`src/rtl/tone_channel_arbiter.sv`:
```
// Arbitrates the single tone channel between free-play, auto-play and learning sources.
// Mode switches insert a silent gap; output changes are held for a minimum time.
module tone_channel_arbiter #(
  parameter int unsigned NOTE_W      = 5,
  parameter int unsigned MUTE_CYCLES = 16,
  parameter int unsigned MIN_HOLD    = 8
) (
  input  logic              clk,
  input  logic              rst,
  input  logic [2:0]        mode_in,
  input  logic [2:0]        req,
  input  logic [NOTE_W-1:0] note_free,
  input  logic [NOTE_W-1:0] note_auto,
  input  logic [NOTE_W-1:0] note_learn,
  output logic [2:0]        gnt,
  output logic [NOTE_W-1:0] note_out,
  output logic              note_en,
  output logic [2:0]        mode_cur,
  output logic              switching
);

  localparam int unsigned MuteW = (MUTE_CYCLES > 1) ? $clog2(MUTE_CYCLES) : 1;
  localparam int unsigned HoldW = (MIN_HOLD > 1) ? $clog2(MIN_HOLD) : 1;
  localparam logic [MuteW-1:0] MuteLoad = MuteW'(MUTE_CYCLES - 1);
  localparam logic [HoldW-1:0] HoldLoad = HoldW'(MIN_HOLD - 1);

  typedef enum logic [1:0] {StIdle, StMute, StActive} state_e;

  state_e              state_q, state_d;
  logic [2:0]          mode_q;
  logic [2:0]          mode_cur_q, mode_cur_d;
  logic [MuteW-1:0]    mute_cnt_q, mute_cnt_d;
  logic [HoldW-1:0]    hold_cnt_q, hold_cnt_d;
  logic [2:0]          gnt_q, gnt_d;
  logic [NOTE_W-1:0]   note_out_q, note_out_d;
  logic                note_en_q, note_en_d;
  logic                switching_q, switching_d;

  logic                mode_valid;
  logic                req_sel;
  logic [NOTE_W-1:0]   note_sel;
  logic [NOTE_W-1:0]   tgt_note;

  assign mode_valid = (mode_q == 3'b001) || (mode_q == 3'b010) || (mode_q == 3'b100);
  assign req_sel    = |(req & mode_cur_q);
  assign tgt_note   = req_sel ? note_sel : '0;

  always_comb begin
    note_sel = '0;
    unique case (mode_cur_q)
      3'b001:  note_sel = note_free;
      3'b010:  note_sel = note_auto;
      3'b100:  note_sel = note_learn;
      default: note_sel = '0;
    endcase
  end

  always_comb begin
    state_d    = state_q;
    mode_cur_d = mode_cur_q;
    mute_cnt_d = mute_cnt_q;
    hold_cnt_d = hold_cnt_q;
    note_en_d  = note_en_q;
    note_out_d = note_out_q;

    unique case (state_q)
      StIdle: begin
        if (mode_valid) begin
          mode_cur_d = mode_q;
          mute_cnt_d = MuteLoad;
          state_d    = StMute;
        end
      end
      StMute: begin
        if (!mode_valid) begin
          state_d    = StIdle;
          mode_cur_d = 3'b000;
        end else if (mode_q != mode_cur_q) begin
          mode_cur_d = mode_q;
          mute_cnt_d = MuteLoad;
        end else if (mute_cnt_q == '0) begin
          state_d    = StActive;
          hold_cnt_d = '0;
        end else begin
          mute_cnt_d = mute_cnt_q - 1'b1;
        end
      end
      StActive: begin
        // A mode change pre-empts any pending hold.
        if (!mode_valid) begin
          state_d    = StIdle;
          mode_cur_d = 3'b000;
          note_en_d  = 1'b0;
          note_out_d = '0;
        end else if (mode_q != mode_cur_q) begin
          state_d    = StMute;
          mode_cur_d = mode_q;
          mute_cnt_d = MuteLoad;
          note_en_d  = 1'b0;
          note_out_d = '0;
        end else if (hold_cnt_q != '0) begin
          hold_cnt_d = hold_cnt_q - 1'b1;
        end else if ((req_sel != note_en_q) || (tgt_note != note_out_q)) begin
          note_en_d  = req_sel;
          note_out_d = tgt_note;
          hold_cnt_d = HoldLoad;
        end
      end
      default: state_d = StIdle;
    endcase

    gnt_d       = (state_d == StActive) ? mode_cur_d : 3'b000;
    switching_d = (state_d == StMute);
  end

  always_ff @(posedge clk or negedge rst) begin
    if (!rst) begin
      state_q     <= StIdle;
      mode_q      <= 3'b000;
      mode_cur_q  <= 3'b000;
      mute_cnt_q  <= '0;
      hold_cnt_q  <= '0;
      gnt_q       <= 3'b000;
      note_out_q  <= '0;
      note_en_q   <= 1'b0;
      switching_q <= 1'b0;
    end else begin
      state_q     <= state_d;
      mode_q      <= mode_in;
      mode_cur_q  <= mode_cur_d;
      mute_cnt_q  <= mute_cnt_d;
      hold_cnt_q  <= hold_cnt_d;
      gnt_q       <= gnt_d;
      note_out_q  <= note_out_d;
      note_en_q   <= note_en_d;
      switching_q <= switching_d;
    end
  end

  assign gnt       = gnt_q;
  assign note_out  = note_out_q;
  assign note_en   = note_en_q;
  assign mode_cur  = mode_cur_q;
  assign switching = switching_q;

endmodule

```
`config.mk`:
```
export PLATFORM = asap7
export DESIGN_NAME = tone_channel_arbiter
export DESIGN_NICKNAME = d
export VERILOG_FILES = /design/src/rtl/tone_channel_arbiter.sv
export SDC_FILE = /design/constraint.sdc
export NUM_CORES = 1
export LEC_CHECK = 0
export BUFFER_PORTS_ARGS = -buffer_cell BUFx4_ASAP7_75t_R
export CAP_MARGIN = 10
export CORE_ASPECT_RATIO = 0.9
export CORE_UTILIZATION = 40
export CORNER = TC
export DETAILED_ROUTE_END_ITERATION = 8
export GPL_ROUTABILITY_DRIVEN = 0
export HOLD_SLACK_MARGIN = 8.0
export PLACE_DENSITY_LB_ADDON = 0.08
export SYNTH_ARGS = -nofsm -noshare
export SYNTH_HDL_FRONTEND = slang
export SYNTH_SLANG_ARGS = --single-unit
```
`constraint.sdc`:
```
# times in ps, capacitances in fF
create_clock -name clk -period 405 [get_ports clk]
set_input_delay 20.25 -clock clk [delete_from_list [all_inputs] [get_ports clk]]
set_output_delay 20.25 -clock clk [all_outputs]
set_load 1 [all_outputs]
```
After elaboration in Yosys (flattened, before gate mapping)
Cells that the tools add are included.
{"block": "op_classes", "add_sub_neg": 2, "n_eq_ne": 24, "n_mux": 37, "bitwise_logic": 1, "n_reduce_logical": 13}
{"op": "$mux W3", "count": 11}
{"op": "$mux W5", "count": 5}
{"op": "$mux W4", "count": 6}
{"op": "$pmux W5 S3", "count": 1}
{"op": "$ne A2 B2 Y1 const B", "count": 7}
{"op": "$mux W2", "count": 6}
{"op": "$pmux W3 S2", "count": 2}
{"op": "$pmux W4 S3", "count": 1}
{"op": "$ne A3 B3 Y1 const B", "count": 3}
{"op": "$reduce_and A7 Y1", "count": 1}
{"op": "$eq A3 B1 Y1 const B", "count": 2}
{"op": "$eq A3 B2 Y1 const B", "count": 2}
{"op": "$eq A3 B3 Y1 const B", "count": 2}
{"op": "$pmux W2 S3", "count": 1}
{"op": "$reduce_and A6 Y1", "count": 1}
{"op": "$reduce_bool A3 Y1", "count": 2}
{"op": "$ne A5 B5 Y1", "count": 1}
{"op": "$eq A2 B1 Y1 const B", "count": 2}
{"op": "$eq A2 B2 Y1 const B", "count": 2}
{"op": "$logic_not A4 Y1", "count": 1}
{"op": "$mux W1", "count": 4}
{"op": "$sub A4 B1 Y4 const B", "count": 1}
{"op": "$and A3 B3 Y3", "count": 1}
{"op": "$logic_or A1 B1 Y1", "count": 3}
{"op": "other kinds (9)", "count": 9}
{"block": "totals", "register_bits": 25, "input_bits": 23, "output_inout_bits": 13, "wordCells": 86}

Longest topological paths before layout
{"block": "logic_depth", "word_depth": 10, "mapped_depth": 9}

Least setup slack after synthesis
OpenSTA, ideal clock, no wires.
{"block": "synth_timing", "kind": "reg2reg", "from": "register mode_cur_q[1], in the netlist mode_cur[1]", "to": "register note_out_q[0], in the netlist note_out[0]", "arrival_time_ps": 303.5, "t_required_ps": 385.4, "slack_ps": 82.0, "path_stages_with_launch": 9, "path_cell_list": "DFFASRHQNx1 BUFx2 AND4x1 OR3x1 NAND3x1 AND4x1 BUFx3 OA222x2 OA211x2"}
{"block": "synth_between", "elab_chain_len": 7, "elab_cells_between_ends": 18, "cone_classes": "eq/ne (8); mux (6); bitwise (1); reduce/logical (3)"}
{"item": "start, declared", "line_no": "31", "rtl": "logic [2:0] mode_cur_q, mode_cur_d;"}
{"item": "start signal, assigned", "line_no": "130", "rtl": "mode_cur_q <= mode_cur_d;"}
{"item": "$eq A3 B3 Y1, or another cell as far along", "line_no": "50", "rtl": "unique case (mode_cur_q)"}
{"item": "$pmux W5 S3 / $reduce_or A3 Y1 (equally long branches)", "line_no": "50, 45"}
{"item": "$mux W5", "line_no": "46", "rtl": "assign tgt_note = req_sel ? note_sel : '0;"}
{"item": "$ne A5 B5 Y1 / $mux W5 (equally long branches)", "line_no": "103", "rtl": "end else if ((req_sel != note_en_q) || (tgt_note != note_out_q)) begin"}
{"item": "$logic_or A1 B1 Y1 / $mux W5 (equally long branches)", "line_no": "103, 101"}
{"item": "$ne A3 B1 Y1 (no source line) / $mux W5 (equally long branches)"}
{"item": "$reduce_and A3 Y1 (no source line) / $mux W5 (equally long branches)"}
{"item": "end signal, assigned", "line_no": "134", "rtl": "note_out_q <= note_out_d;"}
{"item": "end, declared", "line_no": "35", "rtl": "logic [NOTE_W-1:0] note_out_q, note_out_d;"}
Several ways; a longest one is shown, not always the timed one. The select of a mux whose other input is x is not followed.
A chain may end at the register's enable or synchronous reset.

Final worst setup path
{"block": "layout_timing", "from": "register mode_cur_q[1], in the netlist mode_cur[1]", "to": "register note_out_q[2], in the netlist note_out[2]"}
Same word-level chain as after synthesis.

==> flow_summary_export.csv <==
group,metric,value,unit
run_status,status,"finished clean",
floorplan,io_pins,36,
synth,synth_area_per_cell,0.134,um2
synth,seq_area_frac_synth,37.1,%
synth,yosys.area.top_type_share,37.1,%
placed_design,dp_slack,55.2,ps
synth,synth.distinct_cells,35,
cells_and_area,seq_area,9.10,um2
sta,layout_setup_ws,47.3,ps
detailed_routing,wl_per_cell,1.69,um
worst_setup_path,required,442,ps
worst_setup_path,critPathKind,"register to register",
flow_run,maxCapViolCount,0,
worst_setup_path,max_stage_delay,77,ps
sta,slew_headroom,65.8,%
sta,hold_viol,0,
sta,period_minus_slack,358,ps
detailed_routing,viasPerCell,6.67,
floorplan,dieHeight,9.43,um
cells_and_area,syn_to_final_growth,27.7,%
power_and_ir_drop,internal-power,83.6,uW
floorplan,dieArea,96.7,um2
sta,rsz0062_at_grt,"no",
clock_tree,clock_latency,51,ps
sta,setup-tns-final,0,ps
clock_tree,h-tree-depth,1,
power_and_ir_drop,p_leak,0.0257,uW
floorplan,start_util,41.0,%
grt,grt_max_degree,25,
worst_setup_path,arrival,394,ps
synth,syn_area,24.5,um2
sta,tightest_slew,110,ps
detailed_routing,drt_iter0_drc,52,
cells_and_area,final_common_cell,"BUFx4",
worst_setup_path,path_cells,"INVx4 -> AO222x2 -> XNOR2x2 -> AOI21x1 -> AND4x1 -> AO31x2 -> AO32x2",
cells_and_area,layout_common_cells,"BUFx4, INVx1, DFFASRHQNx1, TIEHIx1, AND4x1",
worst_setup_path,critPathLaunchType,"register",
sta,hold_slack,13.0,ps
cells_and_area,multi_input_area,13.2,um2
power_and_ir_drop,p_seq_share,38.6,%
cells_and_area,fill_cells,337,
power_and_ir_drop,power.switching,53.2,uW
power_and_ir_drop,powerDensity,4370,nW/um2
placed_design,post-dp-hpwl,387,um
synth,syn_inst,183,
sta,max_freq,2800,MHz
grt,overflow,0,
clock_tree,cts_setup_buffers,0,
sta,maxSlewViolCount,0,
worst_setup_path,crit_fanout,13,
sta,skew,5.38,ps
detailed_routing,firstDrtPassIters,4,
detailed_routing,totalWireLength,514,um
clock_tree,cts_made_buffers,3,
floorplan,core,59.8,um2
grt,grt_pass1_vias,1873,
floorplan,num_rows,27,
power_and_ir_drop,vdd_drop_max,1580,uV
synth,synth_area_leaders,"DFFASRHQNx1, AND4x1, AND2x2, AND3x1, AO21x1",
power_and_ir_drop,comb_power_share,38.2,%
worst_setup_path,slowest_stage,"DFFASRHQNx1",
min_path,holdCritPathClass,"primary input to asynchronous set/reset pin",
cells_and_area,layout.nets,275,
clock_tree,cts.sinks,24,
clock_tree,clk_path_buf_depth,2,
power_and_ir_drop,swShare,38.9,%
power_and_ir_drop,total_power,137,uW
detailed_routing,post-route-drc-count,0,
floorplan,die_width,10.3,um
clock_tree,clk_pin_slew,45,ps
placed_design,io_buffers,35,
sta,period_share,88.3,%
synth,synth_warnings,1,
clock_tree,cts_tree,"built",
worst_setup_path,endpoint_kind,"register",
clock_tree,clockRootBuffer,"BUFx2",
cells_and_area,antenna_cells,0,
power_and_ir_drop,p_clk_share,23.2,%
synth,yosys.area.top_type,"DFFASRHQNx1",
cells_and_area,layout-drive-gt1-share,38.6,%
cells_and_area,design_area,31.3,um2
grt,grt_pass1_wl,845,um
synth,ys_ff_latch,24,
sta,setup_viol,0,
grt,grt.total_usage,6.78,%
detailed_routing,via_count,2033,
detailed_routing,ant_nets,0,
placed_design,placed_area,30.2,um2
## repair_timing
item	in CTS	in global routing
resized for setup	0	0
hold endpoints to repair	27	0
hold buffers	11	0
## final cells by class
cell class	instances	area share, %
clock inverter	1	0.233
sequential	24	29.1
inverter	27	4.10
tap	54	5.03
tie	24	3.35
clock buffer	3	0.698
timing repair buffer	51	15.4
multi-input combinational	121	42.2
## cells in the mapped netlist
cell	number
AND2x2	16
AND2x4	1
AND3x1	16
AND4x1	20
AO21x1	14
AO221x1	4
AO222x2	1
AO31x2	1
AO32x1	3
AO32x2	3
AO33x2	1
AOI21x1	4
AOI22x1	2
BUFx2	7
BUFx3	1
BUFx6f	2
DFFASRHQNx1	24
INVx1	24
INVx3	2
INVx4	1
NAND2x1	6
NAND3x1	4
NOR2x1	1
NOR3x1	1
OA211x2	3
OA21x2	3
OA222x2	3
OAI21x1	1
OAI22x1	2
OR2x2	1
OR3x1	3
OR3x2	1
OR4x1	1
TIEHIx1	1
XNOR2x2	5
## flip-flops by register name (all words and copies together), names as in the netlist, 3 cells and up
name,flops
mode_cur,3
mute_cnt_q,4
mode_q,3
hold_cnt_q,3
gnt,3
note_out,5
## critical path, delay by kind of cell (launching register included)
| family | cells | cell delay, ps |
|---|---|---|
| buffers and inverters | 1 | 18 |
| AOI/OAI and AO/OA | 4 | 143 |
| DFF | 1 | 77 |
| and+or+nand+nor | 1 | 67 |
| xor gates and xnor gates | 1 | 35 |
## cells by family after synthesis
group	Yosys count	synth area share, %
buffers and inverters	37	8.86
XOR/XNOR	5	3.27
AND/OR/NAND/NOR	71	28.4
flip-flops	24	37.1
AO/OA/AOI/OAI	45	22.2
other	1	0.178
## layer usage
layer	GRT usage, %	routed length, um	vias to the layer above
M5	1.99	22	0
M6	0	0	0
M2	15.4	194	1110
M7	0	0	-
M4	1.96	41	33
M3	13.6	256	113
M1	-	-	777
## per-stage QoR
step / utilization [%] / std cells
final: 52.3 / 305
after floorplan: - / 206
after global routing: 52.3 / 305
after detailed placement: 50.5 / 290
after CTS: 52.3 / 305
after global placement: 50.5 / 290
## path summary, 6_finish.rpt
path                                                start                        end  slack, ps  depth (start not counted)
worst min register to register  hold_cnt_q[1]$_DFFE_PN0P_  hold_cnt_q[1]$_DFFE_PN0P_         55                          1
min in group clk                               mode_in[0]        mode_q[0]$_DFF_PN0_         20                          4
max in group asynchronous                             rst           gnt[1]$_DFF_PN0_        362                          3
worst max-delay path                mode_cur[1]$_DFF_PN0_    note_out[2]$_DFFE_PN0P_         47                          7
worst min-delay path                                  rst    note_out[1]$_DFFE_PN0P_         13                          3
worst max register to register      mode_cur[1]$_DFF_PN0_    note_out[2]$_DFFE_PN0P_         47                          7
## power groups by stage
stage / clock [uW] / sequential (uW) / combinational [uW]
2_1_floorplan: 0 / 54.4 / 40.9
3_3_place_gp: 0 / 54.8 / 50.5
3_5_place_dp: 0 / 54.8 / 50.4
4_1_cts: 32.7 / 52.9 / 52.2
5_1_grt: 33.7 / 53.0 / 54.9
6_report: 31.7 / 52.9 / 52.3
(Power assumes the default switching activity.)
